`config.mk`:
```
export PLATFORM = asap7
export DESIGN_NAME = vend_ctrl_multi
export DESIGN_NICKNAME = d
export VERILOG_FILES = /design/src/rtl/vend_pkg.sv /design/src/rtl/vend_change_out.sv /design/src/rtl/vend_ctrl_multi.sv
export SDC_FILE = /design/constraint.sdc
export NUM_CORES = 1
export LEC_CHECK = 0
export BUFFER_PORTS_ARGS = -buffer_cell BUFx2_ASAP7_75t_R
export CORE_UTILIZATION = 40
export CORNER = TC
export CTS_CLUSTER_SIZE = 30
export DETAILED_ROUTE_END_ITERATION = 16
export GPL_TIMING_DRIVEN = 0
export PLACE_DENSITY = 0.67
export SETUP_SLACK_MARGIN = 30.0
export SKIP_LAST_GASP = 1
export SLEW_MARGIN = 10
export SYNTH_ARGS = -nofsm -noshare
export SYNTH_HDL_FRONTEND = slang
export SYNTH_SLANG_ARGS = --single-unit
export TNS_END_PERCENT = 100
```
`constraint.sdc`:
```
# times in ps, capacitances in fF
create_clock -name clk -period 450 [get_ports clk]
set_input_delay 45 -clock clk [delete_from_list [all_inputs] [get_ports clk]]
set_output_delay 45 -clock clk [all_outputs]
set_load 0.5 [all_outputs]
```
`src/rtl/vend_pkg.sv`:
```
`default_nettype none
// ============================================================================
// Module      : vend_pkg
// Description : Shared types and price-table helper for the vending controller.
// Revision    : 1.0 - initial release
// ============================================================================
package vend_pkg;

    typedef enum logic [1:0] {
        ST_IDLE     = 2'd0,
        ST_CREDIT   = 2'd1,
        ST_DISPENSE = 2'd2,
        ST_CHANGE   = 2'd3
    } vend_state_t;

    localparam int unsigned c_price_w_max     = 32;
    localparam int unsigned c_price_tbl_max_w = 1024;

    // Product 0 occupies the least-significant byte.
    localparam logic [31:0] c_default_price_table = {8'd5, 8'd20, 8'd15, 8'd10};

    // Extracts the w-bit field number idx from a packed price table.
    function automatic logic [c_price_w_max-1:0] price_lookup(
        input logic [c_price_tbl_max_w-1:0] tbl,
        input int unsigned                  idx,
        input int unsigned                  w
    );
        logic [c_price_tbl_max_w-1:0] shifted;
        logic [c_price_w_max-1:0]     mask;
        shifted = tbl >> (idx * w);
        mask    = '1;
        mask    = mask >> (c_price_w_max - w);
        return shifted[c_price_w_max-1:0] & mask;
    endfunction

endpackage
`default_nettype wire

```
`src/rtl/vend_change_out.sv`:
```
`default_nettype none
// ============================================================================
// Module      : vend_change_out
// Description : Holds the value still owed and hands it out in CHANGE_UNIT
//               chunks over a valid/ready handshake.
// Revision    : 1.0 - initial release
// ============================================================================
module vend_change_out #(
    parameter int CREDIT_W    = 8,
    parameter int CHANGE_UNIT = 5
) (
    input  logic                clk,
    input  logic                rst,
    input  logic                load,
    input  logic [CREDIT_W-1:0] load_val,
    input  logic                change_ready,
    output logic                change_valid,
    output logic [CREDIT_W-1:0] change_amt,
    output logic                last
);

    localparam logic [CREDIT_W-1:0] c_unit = CREDIT_W'(CHANGE_UNIT);

    logic [CREDIT_W-1:0] r_remaining;
    logic [CREDIT_W-1:0] r_amt;
    logic                r_valid;
    logic                w_fire;
    logic [CREDIT_W-1:0] w_rem_nxt;

    assign w_fire    = r_valid && change_ready;
    assign w_rem_nxt = load ? load_val : (r_remaining - r_amt);
    assign last      = w_fire && (r_remaining == r_amt);

    always_ff @(posedge clk) begin
        if (rst) begin
            r_remaining <= '0;
            r_amt       <= '0;
            r_valid     <= 1'b0;
        end else if (load || w_fire) begin
            r_remaining <= w_rem_nxt;
            r_amt       <= (w_rem_nxt < c_unit) ? w_rem_nxt : c_unit;
            r_valid     <= (w_rem_nxt != '0);
        end
    end

    assign change_valid = r_valid;
    assign change_amt   = r_amt;

endmodule
`default_nettype wire

```
`src/rtl/vend_ctrl_multi.sv`:
```
`default_nettype none
// ============================================================================
// Module      : vend_ctrl_multi
// Description : Multi-product coin vending controller: credit accumulation,
//               priced selection, one-hot dispense pulse, chunked change.
//               Optional idle auto-refund enabled by macro VEND_TIMEOUT_EN.
// Revision    : 1.0 - initial release
// ============================================================================
module vend_ctrl_multi
    import vend_pkg::*;
#(
    parameter int                            CREDIT_W    = 8,
    parameter int                            COIN_W      = 4,
    parameter int                            NUM_PROD    = 4,
    parameter logic [NUM_PROD*CREDIT_W-1:0]  PRICE_TABLE = c_default_price_table,
    parameter int                            CHANGE_UNIT = 5,
    parameter int                            TIMEOUT_CYC = 1000,
    localparam int                           SEL_W       = (NUM_PROD > 1) ? $clog2(NUM_PROD) : 1
) (
    input  logic                clk,
    input  logic                rst,
    input  logic                coin_valid,
    input  logic [COIN_W-1:0]   coin,
    input  logic                sel_valid,
    input  logic [SEL_W-1:0]    sel_id,
    input  logic                cancel,
    input  logic                change_ready,
    output logic [CREDIT_W-1:0] credit,
    output logic                coin_reject,
    output logic                sel_nack,
    output logic [NUM_PROD-1:0] dispencer,
    output logic                change_valid,
    output logic [CREDIT_W-1:0] change_amt,
    output logic                LED_Green,
    output logic                LED_Yellow
);

    localparam logic [c_price_tbl_max_w-1:0] c_price_tbl = c_price_tbl_max_w'(PRICE_TABLE);
    localparam int                           c_sum_w     = ((CREDIT_W > COIN_W) ? CREDIT_W : COIN_W) + 1;
    localparam logic [c_sum_w-1:0]           c_credit_max = c_sum_w'({CREDIT_W{1'b1}});

    vend_state_t         r_state;
    vend_state_t         w_state_nxt;
    logic [CREDIT_W-1:0] r_credit;
    logic [CREDIT_W-1:0] w_credit_nxt;
    logic                r_coin_reject;
    logic                w_coin_reject_nxt;
    logic                r_sel_nack;
    logic                w_sel_nack_nxt;
    logic [NUM_PROD-1:0] r_dispense;
    logic [NUM_PROD-1:0] w_dispense_nxt;
    logic                r_led_green;
    logic                r_led_yellow;

    logic                w_ready_state;
    logic                w_coin_nz;
    logic [c_sum_w-1:0]  w_sum;
    logic                w_sum_ok;
    logic [CREDIT_W-1:0] w_price;
    logic                w_sel_ok;
    logic                w_cancel_acc;
    logic                w_sel_acc;
    logic                w_coin_acc;
    logic                w_timeout;
    logic                w_chg_load;
    logic                w_chg_fire;
    logic                w_chg_last;
    logic                w_chg_valid;
    logic [CREDIT_W-1:0] w_chg_amt;
    logic                w_green_nxt;

    assign w_ready_state = (r_state == ST_IDLE) || (r_state == ST_CREDIT);
    assign w_coin_nz     = (coin != '0);
    assign w_sum         = c_sum_w'(r_credit) + c_sum_w'(coin);
    assign w_sum_ok      = (w_sum <= c_credit_max);
    assign w_price       = CREDIT_W'(price_lookup(c_price_tbl, 32'(sel_id), CREDIT_W));
    assign w_sel_ok      = (32'(sel_id) < 32'(NUM_PROD)) && (r_credit >= w_price);

    // Priority cancel > select > coin; a losing coin or select is refused.
    assign w_cancel_acc  = (r_state == ST_CREDIT) && (cancel || w_timeout);
    assign w_sel_acc     = w_ready_state && sel_valid && w_sel_ok && !w_cancel_acc;
    assign w_coin_acc    = w_ready_state && coin_valid && w_coin_nz && w_sum_ok
                           && !w_cancel_acc && !w_sel_acc;
    assign w_chg_fire    = w_chg_valid && change_ready;

`ifdef VEND_TIMEOUT_EN
    localparam int c_to_w = $clog2(TIMEOUT_CYC + 1);

    logic [c_to_w-1:0] r_idle_cnt;
    logic              w_idle;

    assign w_idle    = (r_state == ST_CREDIT) && !coin_valid && !sel_valid && !cancel;
    assign w_timeout = w_idle && (r_idle_cnt == c_to_w'(TIMEOUT_CYC - 1));

    always_ff @(posedge clk) begin
        if (rst || !w_idle || w_timeout) begin
            r_idle_cnt <= '0;
        end else begin
            r_idle_cnt <= r_idle_cnt + c_to_w'(1);
        end
    end
`else
    assign w_timeout = 1'b0;
`endif

    always_comb begin
        w_state_nxt       = r_state;
        w_credit_nxt      = r_credit;
        w_chg_load        = 1'b0;
        w_dispense_nxt    = '0;
        w_coin_reject_nxt = coin_valid && w_coin_nz && !w_coin_acc;
        w_sel_nack_nxt    = sel_valid && !w_sel_acc;
        case (r_state)
            ST_IDLE, ST_CREDIT: begin
                if (w_cancel_acc) begin
                    w_state_nxt = ST_CHANGE;
                    w_chg_load  = 1'b1;
                end else if (w_sel_acc) begin
                    w_state_nxt    = ST_DISPENSE;
                    w_credit_nxt   = r_credit - w_price;
                    w_dispense_nxt = NUM_PROD'(1) << sel_id;
                end else if (w_coin_acc) begin
                    w_state_nxt  = ST_CREDIT;
                    w_credit_nxt = w_sum[CREDIT_W-1:0];
                end
            end
            ST_DISPENSE: begin
                if (r_credit != '0) begin
                    w_state_nxt = ST_CHANGE;
                    w_chg_load  = 1'b1;
                end else begin
                    w_state_nxt = ST_IDLE;
                end
            end
            ST_CHANGE: begin
                if (w_chg_fire) begin
                    w_credit_nxt = r_credit - w_chg_amt;
                    if (w_chg_last) begin
                        w_state_nxt = ST_IDLE;
                    end
                end
            end
            default: begin
                w_state_nxt  = ST_IDLE;
                w_credit_nxt = '0;
            end
        endcase
    end

    assign w_green_nxt = (w_state_nxt == ST_IDLE) || (w_state_nxt == ST_CREDIT);

    always_ff @(posedge clk) begin
        if (rst) begin
            r_state       <= ST_IDLE;
            r_credit      <= '0;
            r_coin_reject <= 1'b0;
            r_sel_nack    <= 1'b0;
            r_dispense    <= '0;
            r_led_green   <= 1'b0;
            r_led_yellow  <= 1'b0;
        end else begin
            r_state       <= w_state_nxt;
            r_credit      <= w_credit_nxt;
            r_coin_reject <= w_coin_reject_nxt;
            r_sel_nack    <= w_sel_nack_nxt;
            r_dispense    <= w_dispense_nxt;
            r_led_green   <= w_green_nxt;
            r_led_yellow  <= !w_green_nxt;
        end
    end

    vend_change_out #(
        .CREDIT_W    (CREDIT_W),
        .CHANGE_UNIT (CHANGE_UNIT)
    ) u_change_out (
        .clk          (clk),
        .rst          (rst),
        .load         (w_chg_load),
        .load_val     (r_credit),
        .change_ready (change_ready),
        .change_valid (w_chg_valid),
        .change_amt   (w_chg_amt),
        .last         (w_chg_last)
    );

    assign credit       = r_credit;
    assign coin_reject  = r_coin_reject;
    assign sel_nack     = r_sel_nack;
    assign dispencer    = r_dispense;
    assign change_valid = w_chg_valid;
    assign change_amt   = w_chg_amt;
    assign LED_Green    = r_led_green;
    assign LED_Yellow   = r_led_yellow;

endmodule
`default_nettype wire

```
Word level (Yosys, flattened, before mapping)
Index checks and enable logic that the tools add are counted.
{"block": "op_classes", "n_div": 0, "n_addsub": 4, "n_shift": 2, "n_bitwise": 2, "mux": 17, "n_mul": 0, "n_lt_le_gt_ge": 3, "reduce_logical": 30, "n_eq_ne": 8}
{"operator": "8-bit two-way mux", "n": 6}
{"operator": "27-bit by 5-bit right shift with 8-bit output (first input constant)", "n": 1}
{"operator": "8-bit subtractor", "n": 3}
{"operator": "8-bit one-hot mux with 2 select lines", "n": 1}
{"operator": "8-bit nonzero test", "n": 2}
{"operator": "1-bit logical AND", "n": 14}
{"operator": "2-bit two-way mux", "n": 6}
{"operator": "8-bit by 4-bit adder with 9-bit output", "n": 1}
{"operator": "9-bit by 8-bit less-or-equal comparator with 1-bit output (second input constant)", "n": 1}
{"operator": "8-bit equality test", "n": 1}
{"operator": "8-bit >= comparator", "n": 1}
{"operator": "8-bit by 3-bit less-than comparator with 1-bit output (second input constant)", "n": 1}
{"operator": "2-bit one-hot mux with 3 select lines", "n": 1}
{"operator": "2-bit by 1-bit equality test with 1-bit output (second input constant)", "n": 2}
{"operator": "2-bit equality test (second input constant)", "n": 2}
{"operator": "1-bit zero test", "n": 4}
{"operator": "2-bit zero test", "n": 2}
{"operator": "4-bit AND reduction", "n": 1}
{"operator": "4-bit nonzero test", "n": 1}
{"operator": "4-bit OR reduction", "n": 1}
{"operator": "1-bit by 2-bit left shift with 4-bit output (first input constant)", "n": 1}
{"operator": "1-bit logical OR", "n": 3}
{"operator": "3-bit inequality test (second input constant)", "n": 1}
{"operator": "1-bit two-way mux", "n": 2}
{"operator": "6 further kinds", "n": 7}
{"block": "totals", "mem_count": 0, "ramBits": 0, "latchBits": 0, "in_bits": 12, "elab_cells": 76, "ff_bits": 35, "rom_bits": 0, "out_inout_bits": 25}

Longest topological paths before layout
Gate-level depths: netlist (run 1).
{"block": "logic_depth", "word_depth": 14, "mapped_depth": 14}

Hierarchy
A second synthesis (run 1) with hierarchy kept.
{"block": "unflattened", "hier_cells": 350, "hier_area_um2": 41.772}
{"mod": "vend_ctrl_multi", "area_each_um2": 23.809, "seq_area_each_um2": 4.957, "cells_per_inst": 199, "n_inst": 1}
{"mod": "vend_change_out", "area_each_um2": 17.963, "seq_area_each_um2": 3.499, "cells_per_inst": 151, "n_inst": 1}

Worst setup path before layout (run 1)
No wires, ideal clock.
{"block": "synth_path", "path_kind": "register to register", "start": "register r_credit[1] (netlist: credit[1])", "end": "register r_credit[1] (netlist: credit[1])", "slack_ps": -15.6, "path_stages_with_launch": 14, "setup_time_ps": 6.5, "arrival_time_ps": 459.0, "synth_period_minus_slack_ps": 465.6, "path_cell_list": "DFFHQNx1 -> INVx2 -> FAx1 -> INVx1 -> FAx1 -> BUFx3 -> NOR2x1 -> AO33x2 -> OR4x2 -> AND2x4 -> AO221x1 -> BUFx6f -> AND2x4 -> AO32x1"}
{"block": "synth_via", "elab_chain_cells": 7, "word_cells_on_any_way": 18, "cone_classes": "3 x add/sub; 2 x order compare; 1 x eq/ne; 5 x mux; 7 x reduce/logical"}
{"item": "from (decl)", "line_no": "vend_ctrl_multi.sv:44", "rtl": "logic [CREDIT_W-1:0] r_credit;"}
{"item": "from (signal assigned)", "line_no": "vend_ctrl_multi.sv:163", "rtl": "r_credit <= w_credit_nxt;"}
{"item": "8-bit by 4-bit adder with 9-bit output / 8-bit >= comparator (equally long branches)", "line_no": "vend_ctrl_multi.sv:74, vend_ctrl_multi.sv:77"}
{"item": "9-bit by 8-bit less-or-equal comparator with 1-bit output / 1-bit logical AND (equally long branches)", "line_no": "vend_ctrl_multi.sv:75, vend_ctrl_multi.sv:81"}
{"item": "1-bit logical AND (on tied branches)", "line_no": "vend_ctrl_multi.sv:82, vend_ctrl_multi.sv:81"}
{"item": "1-bit logical AND / 1-bit zero test (equally long branches)", "line_no": "vend_ctrl_multi.sv:83", "rtl": "&& !w_cancel_acc && !w_sel_acc;"}
{"item": "1-bit logical AND", "line_no": "vend_ctrl_multi.sv:83"}
{"item": "3-bit inequality test (no line)"}
{"item": "4-bit AND reduction (no line)"}
Parallel ways exist; a longest one is shown, timed or not. The select of a mux whose other input is x is not followed.
A chain may end at the register's enable or synchronous reset.

Final worst setup path (run 1)
{"block": "layout_path", "start": "register r_credit[0] (netlist: credit[0])", "end": "register r_credit[7] (netlist: credit[7])"}
Same word-level chain as after synthesis.

==> impl_metrics.toml, run 1 <==
[detailed_routing]
drt-total-wl_um = 829
drc_violations_left = 0
wl_m4_um = 92
m3_wirelength_um = 396
avgRoutedWirePerCell_um = 1.91
route.layer.m2.wl_um = 317
drtIter0Drc = 82
drt_pre_antenna_iters = 4
via_count = 2955
detailed_route_vias_per_instance = 6.82
remaining_antenna_violation_count = 0

[global_route]
first_global_vias = 2752
grt_pass1_wl_mm = 1.32
grt.overflow.total = 0
largest_net_degree_at_the_start_of_global_routing = 11
groute.usage.overall_pct = 7.55

[timing]
fin_crit_sh_pct = 94.4
setup_tns_ps = 0
transition_time_at_the_pin_with_the_least_slew_margin_ps = 83.0
timing_max_transition_violations_final = 0
timing.slew.headroom_pct = 74.1
timing.final.hold_violations = 0
layout_setup_ws_ps = 25.3
period_minus_slack_ps = 425
timing.fmax_ghz = 2.35
setup_repair_after_global_routing_missed_its_margin = "yes"
report.final.setup_viol = 0
final.setup_skew_ps = 6.10

[floorplanning]
rows = 35
die_y_um = 11.6
starting_density_of_the_core_pct = 40.8
floorplan.die_area_um2 = 135
fp.dieW_um = 11.6
core_area_um2 = 90.3
top_level_ports = 37

[worst_setup_path]
end_kind = "flip-flop"
cp.arrival_ps = 473
criticalPathCategory = "reg2reg"
critical_path.startpoint_type = "flip-flop"
worst-path-max-fanout = 5
critical_path_required_ps = 498

[logic_synthesis]
synth.top_cells.by_area = "DFFHQNx1_ASAP7_75t_R 23%, XNOR2x2_ASAP7_75t_R 6.5%, NAND2x1_ASAP7_75t_R 5.9%, OA211x2_ASAP7_75t_R 4.7%, INVx1_ASAP7_75t_R 3.7%"
syn-instance-count = 306
ys_ff_latch = 29
synthesis.area_per_instance_um2 = 0.121
synthMostInstantiatedCell = "INVx1_ASAP7_75t_R"
synth-async-reset-ratio_pct = 0
yosys_warnings = 1
synthDominantCellAreaShare_pct = 22.9
leading_cell_types_by_count_after_synthesis = "31 x INVx1_ASAP7_75t_R, 29 x DFFHQNx1_ASAP7_75t_R, 25 x NAND2x1_ASAP7_75t_R"
ys_seq_area_share_pct = 22.9
synth_top_flop_cell = "DFFHQNx1_ASAP7_75t_R"
yosysUniqueCellTypes = 44
synthesis.area_um2 = 36.9
netlist.top_cell.by_area = "DFFHQNx1_ASAP7_75t_R"

[placement]
detailed_place.area_um2 = 41.5
detailed_place_hpwl_um = 622
finalWeightedCongestion = 0.579
placement.io_buffers = 30
detailedPlace.worstSlack_ps = -16.7

[clock_tree]
tritoncts.num_buffers = 5
postCtsHoldBufs = 0
cts_root_buffer = "BUFx2_ASAP7_75t_R"
cts-htree-levels = 2
numClockSinks = 29
clockBufferDepth = 2
insertion_delay_ps = 53
clk_pin_slew_ps = 34
cts_tree = "built"

[finish]
post-route-util_pct = 48.8
area_delta_synth_final_pct = 19.5
final_area_um2 = 44.1
finalNetCount = 380
drive_gt1_share_pct = 45.5
fillerInstances = 486
antennaDiodeCount = 0

[power_and_ir_drop]
peakVddDrop_v = 0.00315
leakage_nw = 38.7
power.density_cell_area_nw_per_um2 = 15800

[job]
max_cap_violations = 0

[min_path]
hp-class = "in2reg"

[status]
run_status = "finished clean"
[cell type report]
class | count | area (µm²) | area share (%)
tie cells | 5 | 0.219 | 0.496
multi-input cells | 214 | 25.1 | 56.9
repair buffers | 45 | 3.62 | 8.20
inverters | 39 | 1.87 | 4.23
clock buffers | 8 | 0.802 | 1.82
flip-flops and latches | 29 | 8.47 | 19.2
plain buffers | 23 | 2.00 | 4.53
well taps | 70 | 2.04 | 4.63
[cells by family (layout without fill, tap and decap cells)]
kind of cell               Yosys count  after routing  share of synthesized area [%]
adders and majority gates           10             10                           4.74
buffers and inverters               62            115                           10.2
xor gates and xnor gates            17             17                           7.43
other                                1              5                          0.119
AOI/OAI and AO/OA                   82             82                           26.7
and+or+nand+nor                    105            105                           27.8
DFF                                 29             29                           22.9
[timing repair]
action,in CTS,in global routing
setup buffers,10,4
pin swaps,10,11
gates cloned,1,0
setup endpoints to repair,11,8
gates resized for setup,5,1
[layer usage]
| metal | GRT usage (%) | share of wire (%) | vias to the layer above |
|---|---|---|---|
| M7 | 0 | 0 | - |
| M6 | 0 | 0 | 0 |
| M5 | 1.87 | 2.7 | 0 |
| M1 | - | - | 1164 |
| M3 | 14.6 | 48 | 189 |
| M4 | 2.60 | 11 | 24 |
| M2 | 17.8 | 38 | 1578 |
[sequential cells by signal, summed over array words and instances, names as in the netlist]
signal                     flops
credit                         8
u_change_out.r_remaining       8
dispencer                      4
u_change_out.change_amt        3
r_state                        2
LED_Green                      1
coin_reject                    1
sel_nack                       1
u_change_out.change_valid      1
[report_power, final]
group          leakage (nW)  switching [mW]  internal [mW]
Combinational          31.3           0.242          0.254
Sequential             6.54          0.0239          0.118
Clock                 0.921          0.0291         0.0286
[final timing paths]
kind                                    start                     endpoint  slack (ps)  depth (start not counted)
setup / recovery                    credit[0]                    credit[7]          25                         14
hold / removal                      sel_valid                     sel_nack          12                          2
hold reg to reg   u_change_out.r_remaining[4]  u_change_out.r_remaining[4]          65                          1
setup reg to reg                    credit[0]                    credit[7]          25                         14
[layout by cell type, fill, tap and decap left out, drive strengths merged, types with 2 or more instances in the layout]
master | netlist | final
BUF | 23 | 76
INV | 39 | 39
DFFHQN | 29 | 29
NAND2 | 25 | 25
AND2 | 17 | 17
XNOR2 | 16 | 16
OA211 | 15 | 15
NOR2 | 14 | 14
AO21 | 14 | 14
OA21 | 13 | 13
AND3 | 12 | 12
AOI21 | 10 | 10
OR3 | 8 | 8
AND4 | 7 | 7
AO221 | 7 | 7
AND5 | 7 | 7
OAI21 | 6 | 6
FA | 6 | 6
OR2 | 5 | 5
TIELO | 1 | 5
MAJ | 4 | 4
AO32 | 4 | 4
AO22 | 3 | 3
NAND3 | 3 | 3
AOI221 | 3 | 3
OR4 | 3 | 3
NOR3 | 2 | 2
OR5 | 2 | 2
AOI211 | 2 | 2
[per-stage QoR]
stage | power (mW) | std cells | hold slack [ps]
2_1_floorplan | 0.541 | 310 | 46.9
3_3_place_gp | 0.600 | 410 | 65.4
3_5_place_dp | 0.602 | 410 | 65.3
4_1_cts | 0.684 | 429 | 11.2
5_1_grt | 0.720 | 433 | 9.89
6_report | 0.695 | 433 | 11.6
[worst max-delay path, cell delays in order, from the launching register on]
cell                  delay, ps
DFFHQNx1_ASAP7_75t_R         59
BUFx6f_ASAP7_75t_R           21
NAND2x2_ASAP7_75t_R           9
FAx1_ASAP7_75t_R             26
INVx1_ASAP7_75t_R            19
FAx1_ASAP7_75t_R             23
BUFx3_ASAP7_75t_R            29
NOR2x1_ASAP7_75t_R           10
AO33x2_ASAP7_75t_R           39
OR4x2_ASAP7_75t_R            47
AND2x4_ASAP7_75t_R           24
AO221x1_ASAP7_75t_R          37
BUFx6f_ASAP7_75t_R           24
AND5x2_ASAP7_75t_R           30
AO21x1_ASAP7_75t_R           22
(Power assumes the default switching activity.)
==> run 2: changes to the inputs <==
--- a/config.mk
+++ b/config.mk
@@ -12,5 +12,5 @@
 export DETAILED_ROUTE_END_ITERATION = 16
 export GPL_TIMING_DRIVEN = 0
-export PLACE_DENSITY = 0.67
+export PLACE_DENSITY = 0.66
 export SETUP_SLACK_MARGIN = 30.0
 export SKIP_LAST_GASP = 1
@@ -18,4 +18,6 @@
 export SYNTH_ARGS = -nofsm -noshare
 export SYNTH_HDL_FRONTEND = slang
+export SYNTH_HIERARCHICAL = 1
+export SYNTH_MINIMUM_KEEP_SIZE = 0
 export SYNTH_SLANG_ARGS = --single-unit
 export TNS_END_PERCENT = 100
==> constraint.sdc (replaced) <==
# times in ps, capacitances in fF
create_clock -name clk -period 450 [get_ports clk]
set_input_delay 135 -clock clk [delete_from_list [all_inputs] [get_ports clk]]
set_output_delay 135 -clock clk [all_outputs]
set_load 0.5 [all_outputs]
==> run 2 against run 1 <==
Fmax is 2.8% higher; final area is 9.7% higher; clock skew down 0.51 ps; total power increased by 30%; largest power group unchanged.
==> impl_metrics.toml, run 2 <==
[logic_synthesis]
synth_top_flop_cell = "DFFHQNx1_ASAP7_75t_R"
synthDominantCellAreaShare_pct = 20.2
synthesis.area_per_instance_um2 = 0.119
leading_cell_types_by_count_after_synthesis = "45 x INVx1_ASAP7_75t_R, 29 x DFFHQNx1_ASAP7_75t_R, 22 x NAND2x1_ASAP7_75t_R, 22 x OA21x2_ASAP7_75t_R, 18 x AO21x1_ASAP7_75t_R"
ys_seq_area_share_pct = 20.2
synth.top_cells.by_area = "DFFHQNx1_ASAP7_75t_R 20%, OA21x2_ASAP7_75t_R 5.4%, XNOR2x2_ASAP7_75t_R 5.0%, INVx1_ASAP7_75t_R 4.7%, NAND2x1_ASAP7_75t_R 4.6%"
synthesis.area_um2 = 41.8
synth-async-reset-ratio_pct = 0
synthMostInstantiatedCell = "INVx1_ASAP7_75t_R"
ys_ff_latch = 29
yosysUniqueCellTypes = 52
netlist.top_cell.by_area = "DFFHQNx1_ASAP7_75t_R"
syn-instance-count = 350
yosys_warnings = 33

[timing]
timing.final.hold_violations = 0
transition_time_at_the_pin_with_the_least_slew_margin_ps = 84.3
timing.fmax_ghz = 2.42
timing_max_transition_violations_final = 0
period_minus_slack_ps = 413
fin_crit_sh_pct = 91.8
timing.slew.headroom_pct = 73.7
final.setup_skew_ps = 5.59
layout_setup_ws_ps = 37.0
report.final.setup_viol = 0
holdWs_ps = 84.1
setup_repair_after_global_routing_missed_its_margin = "no"
setup_tns_ps = 0

[placement]
detailed_place.area_um2 = 46.5
placement.io_buffers = 30
finalWeightedCongestion = 0.569
detailedPlace.worstSlack_ps = -16.3
detailed_place_hpwl_um = 740

[clock_tree]
clockBufferDepth = 2
insertion_delay_ps = 53
cts_tree = "built"
numClockSinks = 29
clk_pin_slew_ps = 33
cts-htree-levels = 2
cts_root_buffer = "BUFx2_ASAP7_75t_R"
tritoncts.num_buffers = 5

[power_and_ir_drop]
leakage_nw = 43.5
comb_power_share_pct = 74.6
switching_share_pct = 42.9
power.density_cell_area_nw_per_um2 = 18600
peakVddDrop_v = 0.00489
internal-power_mw = 0.515
power.clock.fraction_pct = 9.2
p_switching_mw = 0.386
power.sequential.fraction_pct = 16.2

[global_route]
largest_net_degree_at_the_start_of_global_routing = 14
grt_pass1_wl_mm = 1.50
grt.overflow.total = 0
first_global_vias = 3069
groute.usage.overall_pct = 7.73

[floorplanning]
starting_density_of_the_core_pct = 41.2
rows = 37
die_y_um = 12.2
fp.dieW_um = 12.2
floorplan.die_area_um2 = 149
top_level_ports = 37
core_area_um2 = 101

[finish]
layout.cells.most_common_list = "49 x BUFx2_ASAP7_75t_R, 44 x INVx1_ASAP7_75t_R, 29 x DFFHQNx1_ASAP7_75t_R, 22 x OA21x2_ASAP7_75t_R, 21 x NAND2x1_ASAP7_75t_R"
layout.cells.most_common = "BUFx2_ASAP7_75t_R"
area_delta_synth_final_pct = 15.8
finalNetCount = 418
drive_gt1_share_pct = 42.9
final_area_um2 = 48.4
antennaDiodeCount = 0
fillerInstances = 549

[detailed_routing]
avgRoutedWirePerCell_um = 2.00
drc_violations_left = 0
via_count = 3374
drtIter0Drc = 65
drt-total-wl_um = 944
detailed_route_vias_per_instance = 7.13
drt_pre_antenna_iters = 3
remaining_antenna_violation_count = 0

[worst_setup_path]
end_kind = "flip-flop"
max_stage_delay_ps = 40
cp_num_buf_inv = 2
critical_path_required_ps = 501
r2r_cells = 11
cp.arrival_ps = 464
worst_path_max_delay_cell = "OA211x2_ASAP7_75t_R"
cell_repeated_most_along_the_worst_path = "OA211x2_ASAP7_75t_R"
worst-path-max-fanout = 10
crit_path_cell_trace = "BUFx12f, NAND2x2, FAx1, OA21x2, AND3x1, OA211x2, NOR2x2, OR3x1, BUFx6f, OA211x2, AO33x2"
worst-path-stages = 11
critical_path.startpoint_type = "input pin"
cpLargestDelayFamily = "compound AO/OA/AOI/OAI gates"
criticalPathCategory = "in2reg"

[min_path]
hp-class = "reg2reg"
hold-path-cell-count = 2

[job]
max_cap_violations = 0

[status]
run_status = "finished clean"
run 2: cell count changes in the layout (fill, tap and decap cells not counted), sizes merged, moves of 4 or more:
cell	delta
INV	+9
OA21	+9
AND3	+6
AND5	-6
OR3	+5
AND2	-4
AND4	+4
AO21	+4
AO32	+4
AOI21	-4
MAJ	+4
NOR2	+4
OAI21	-4
run 2: tightest hold or removal path, cell delays in order, from the launching register on:
cell	delay, ps
DFFHQNx1_ASAP7_75t_R	64
BUFx3_ASAP7_75t_R	23
AOI221x1_ASAP7_75t_R	14
run 2: repair_timing:
item,CTS,global route
hold buffers,0,0
pin swaps,0,0
endpoints found under the setup margin,6,6
endpoints found under the hold margin,0,0
resized for setup,1,1
setup buffers,0,7
run 2: area by class of cell:
cell class / count / area (µm²) / area share (%)
Tap cell: 74 / 2.16 / 4.46
Clock buffer: 8 / 1.21 / 2.50
Buffer: 30 / 3.38 / 6.99
Multi-Input combinational cell: 242 / 27.8 / 57.6
Tie cell: 5 / 0.219 / 0.452
Sequential cell: 29 / 8.46 / 17.5
Timing Repair Buffer: 37 / 2.80 / 5.79
Inverter: 48 / 2.30 / 4.76
run 2: path summary, 6_finish.rpt:
check             from                    endpoint  slack (ps)
min          credit[1]                   credit[1]          84
max          sel_id[0]                   credit[4]          37
max reg2reg  credit[7]  u_change_out/change_amt[2]          39
min reg2reg  credit[1]                   credit[1]          84
run 2: logic make-up after synthesis:
family,share of synthesized area [%]
xor+xnor,6.56
compound gates,28.4
fa+ha+maj,6.46
flops,20.2
buf+inv,13.1
other cells,0.105
simple gates,25.1
run 2: power groups by stage:
stage / logic, mW / registers (mW) / clock network (mW)
2_1_floorplan: 0.575 / 0.147 / 0
3_3_place_gp: 0.649 / 0.150 / 0
3_5_place_dp: 0.651 / 0.150 / 0
4_1_cts: 0.653 / 0.147 / 0.0828
5_1_grt: 0.700 / 0.148 / 0.0854
6_report: 0.673 / 0.146 / 0.0825
run 2: layer usage:
layer  share of wire [%]  vias up  wire, µm  global-route usage, %
M5                   2.5        0        24                   2.05
M7                     0        -         0                      0
M2                    42     1856       395                   19.7
M3                    45      196       429                   14.1
M4                    10       26        95                   1.92
M1                     -     1296         -                      -
M6                     0        0         0                      0
run 2: metrics by stage:
step	cells	util, %	power, mW
floorplan	354	-	0.722
global placement	458	45.9	0.800
detailed placement	458	45.9	0.802
CTS	466	47.1	0.883
global route	473	47.7	0.933
finish	473	47.7	0.901
==> run 3: changes to the inputs <==
- SETUP_SLACK_MARGIN: 30.0 -> 40.0
==> run 3 against run 2 <==
Routed wire length rose by 0.95%; sequential share of layout area fell by 0.25 points; global-route usage barely moved; setup slack improved by 5.2 ps; die area did not move; hold slack improved by 1.8 ps; fmax rose by 1.3%; clock skew fell by 0.30 ps; via count rose by 1.5%; critical path depth did not move; clock-buffer cell count did not move; critical endpoint unchanged.
==> impl_metrics.toml, run 3 (synthesized netlist as in run 2, its figures left out) <==
[power_and_ir_drop]
comb_power_share_pct = 75.1
power.sequential.fraction_pct = 16.0
p_switching_mw = 0.387
peakVddDrop_v = 0.00487
power.clock.fraction_pct = 9.0
leakage_nw = 45.0
internal-power_mw = 0.526
switching_share_pct = 42.4
total_power_mw = 0.914
power.density_cell_area_nw_per_um2 = 18600

[finish]
antennaDiodeCount = 0
fillerInstances = 549
layout.cells.most_common_list = "48 x BUFx2_ASAP7_75t_R, 44 x INVx1_ASAP7_75t_R, 29 x DFFHQNx1_ASAP7_75t_R, 22 x OA21x2_ASAP7_75t_R, 21 x NAND2x1_ASAP7_75t_R"
post_layout_nonfiller_instances = 480
finalNetCount = 425
area_delta_synth_final_pct = 17.5
layout.cells.most_common = "BUFx2_ASAP7_75t_R"
drive_gt1_share_pct = 43.8

[detailed_routing]
route.layer.m2.wl_um = 387
via_count = 3426
drc_violations_left = 0
drt_pre_antenna_iters = 4
remaining_antenna_violation_count = 0
m3_wirelength_um = 437
drtIter0Drc = 59
drt-total-wl_um = 953
detailed_route_vias_per_instance = 7.14
wl_m4_um = 103
avgRoutedWirePerCell_um = 1.99

[job]
max_cap_violations = 0

[global_route]
grt.overflow.total = 0
grt_pass1_wl_mm = 1.50
first_global_vias = 3075
groute.usage.overall_pct = 7.74
largest_net_degree_at_the_start_of_global_routing = 14

[timing]
timing.slew.headroom_pct = 74.1
setup_repair_after_global_routing_missed_its_margin = "yes"
layout_setup_ws_ps = 42.2
period_minus_slack_ps = 408
transition_time_at_the_pin_with_the_least_slew_margin_ps = 82.9
report.final.setup_viol = 0
final.setup_skew_ps = 5.30
timing.fmax_ghz = 2.45
timing.final.hold_violations = 0
fin_crit_sh_pct = 90.6
timing_max_transition_violations_final = 0

[worst_setup_path]
cell_repeated_most_along_the_worst_path = "OA211x2_ASAP7_75t_R"
max_stage_delay_ps = 40
end_kind = "flip-flop"
critical_path_required_ps = 501
worst_path_max_delay_cell = "OA211x2_ASAP7_75t_R"
criticalPathCategory = "in2reg"
ff2ff_setup_slack_ps = 47
cp_num_buf_inv = 2
crit_path_cell_trace = "BUFx12f, NAND2x2, FAx1, OA21x2, AND3x1, OA211x2, NOR2x2, OR3x1, BUFx6f, OA211x2, AO33x2"
critical_path.startpoint_type = "input pin"
worst-path-max-fanout = 10
cp.arrival_ps = 458
cpLargestDelayFamily = "compound AO/OA/AOI/OAI gates"

[floorplanning]
rows = 37
fp.dieW_um = 12.2
starting_density_of_the_core_pct = 41.2
floorplan.die_area_um2 = 149
core_area_um2 = 101
die_y_um = 12.2
top_level_ports = 37

[clock_tree]
numClockSinks = 29
cts-htree-levels = 2
clk_pin_slew_ps = 32
postCtsHoldBufs = 0
tritoncts.num_buffers = 5
clockBufferDepth = 2
cts_root_buffer = "BUFx2_ASAP7_75t_R"
cts_tree = "built"
insertion_delay_ps = 52

[placement]
finalWeightedCongestion = 0.569
placement.io_buffers = 30
detailed_place_hpwl_um = 740
detailedPlace.worstSlack_ps = -16.3
numPlacedInstances = 458

[min_path]
hp-class = "reg2reg"

[status]
run_status = "finished clean"
run 3: metal layers:
layer	share of wire, %	global-route usage (%)
M7	0	0
M2	41	19.7
M3	46	14.2
M4	11	1.92
M5	2.6	2.05
M6	0	0
run 3: worst register-to-register path, stage delays in order (launching register included):
cell,delay (ps)
DFFHQNx1_ASAP7_75t_R,60
BUFx6f_ASAP7_75t_R,24
AND2x2_ASAP7_75t_R,23
AND3x1_ASAP7_75t_R,28
AO21x1_ASAP7_75t_R,23
AOI21x1_ASAP7_75t_R,15
BUFx6f_ASAP7_75t_R,30
OR4x1_ASAP7_75t_R,40
OA211x2_ASAP7_75t_R,37
OA211x2_ASAP7_75t_R,45
OR5x1_ASAP7_75t_R,49
OA21x2_ASAP7_75t_R,27
run 3: what timing repair did:
action / CTS / global route
setup endpoints to repair: 10 / 6
gates resized for setup: 2 / 3
pin swaps: 0 / 6
setup buffers: 1 / 13
run 3: area by class of cell:
class                      count  area, µm²  share of cell area, %
buffer                        30       3.48                   7.10
clock buffer                   8       1.21                   2.47
multi-input combinational    242       27.8                   56.7
inverter                      48       2.30                   4.69
timing repair buffer          44       3.41                   6.95
tie                            5      0.219                  0.446
tap                           74       2.16                   4.40
sequential                    29       8.46                   17.2
run 3: metrics by stage:
stage	cell area [µm²]	hold WS, ps	util (%)	TNS, ps
floorplan	42.2	71.5	-	0
global placement	46.5	77.5	45.9	-54.5
detailed placement	46.5	78.0	45.9	-51.1
CTS	47.9	83.9	47.2	0
global route	49.1	87.8	48.4	0
finish	49.1	85.9	48.4	0
run 3: path summary, 6_finish.rpt:
check,endpoint,startpoint,cells past startpoint
worst max-delay path,credit[4],sel_id[0],11
worst min-delay path,credit[1],credit[1],2
worst max register to register,u_change_out/change_amt[2],credit[7],11
worst min register to register,credit[1],credit[1],2
run 3: power groups by stage:
stage | registers (mW) | clock network [mW] | logic [mW]
after floorplan | 0.147 | 0 | 0.575
after global placement | 0.150 | 0 | 0.649
after detailed placement | 0.150 | 0 | 0.651
after CTS | 0.146 | 0.0828 | 0.656
after global routing | 0.148 | 0.0854 | 0.714
final | 0.146 | 0.0821 | 0.686
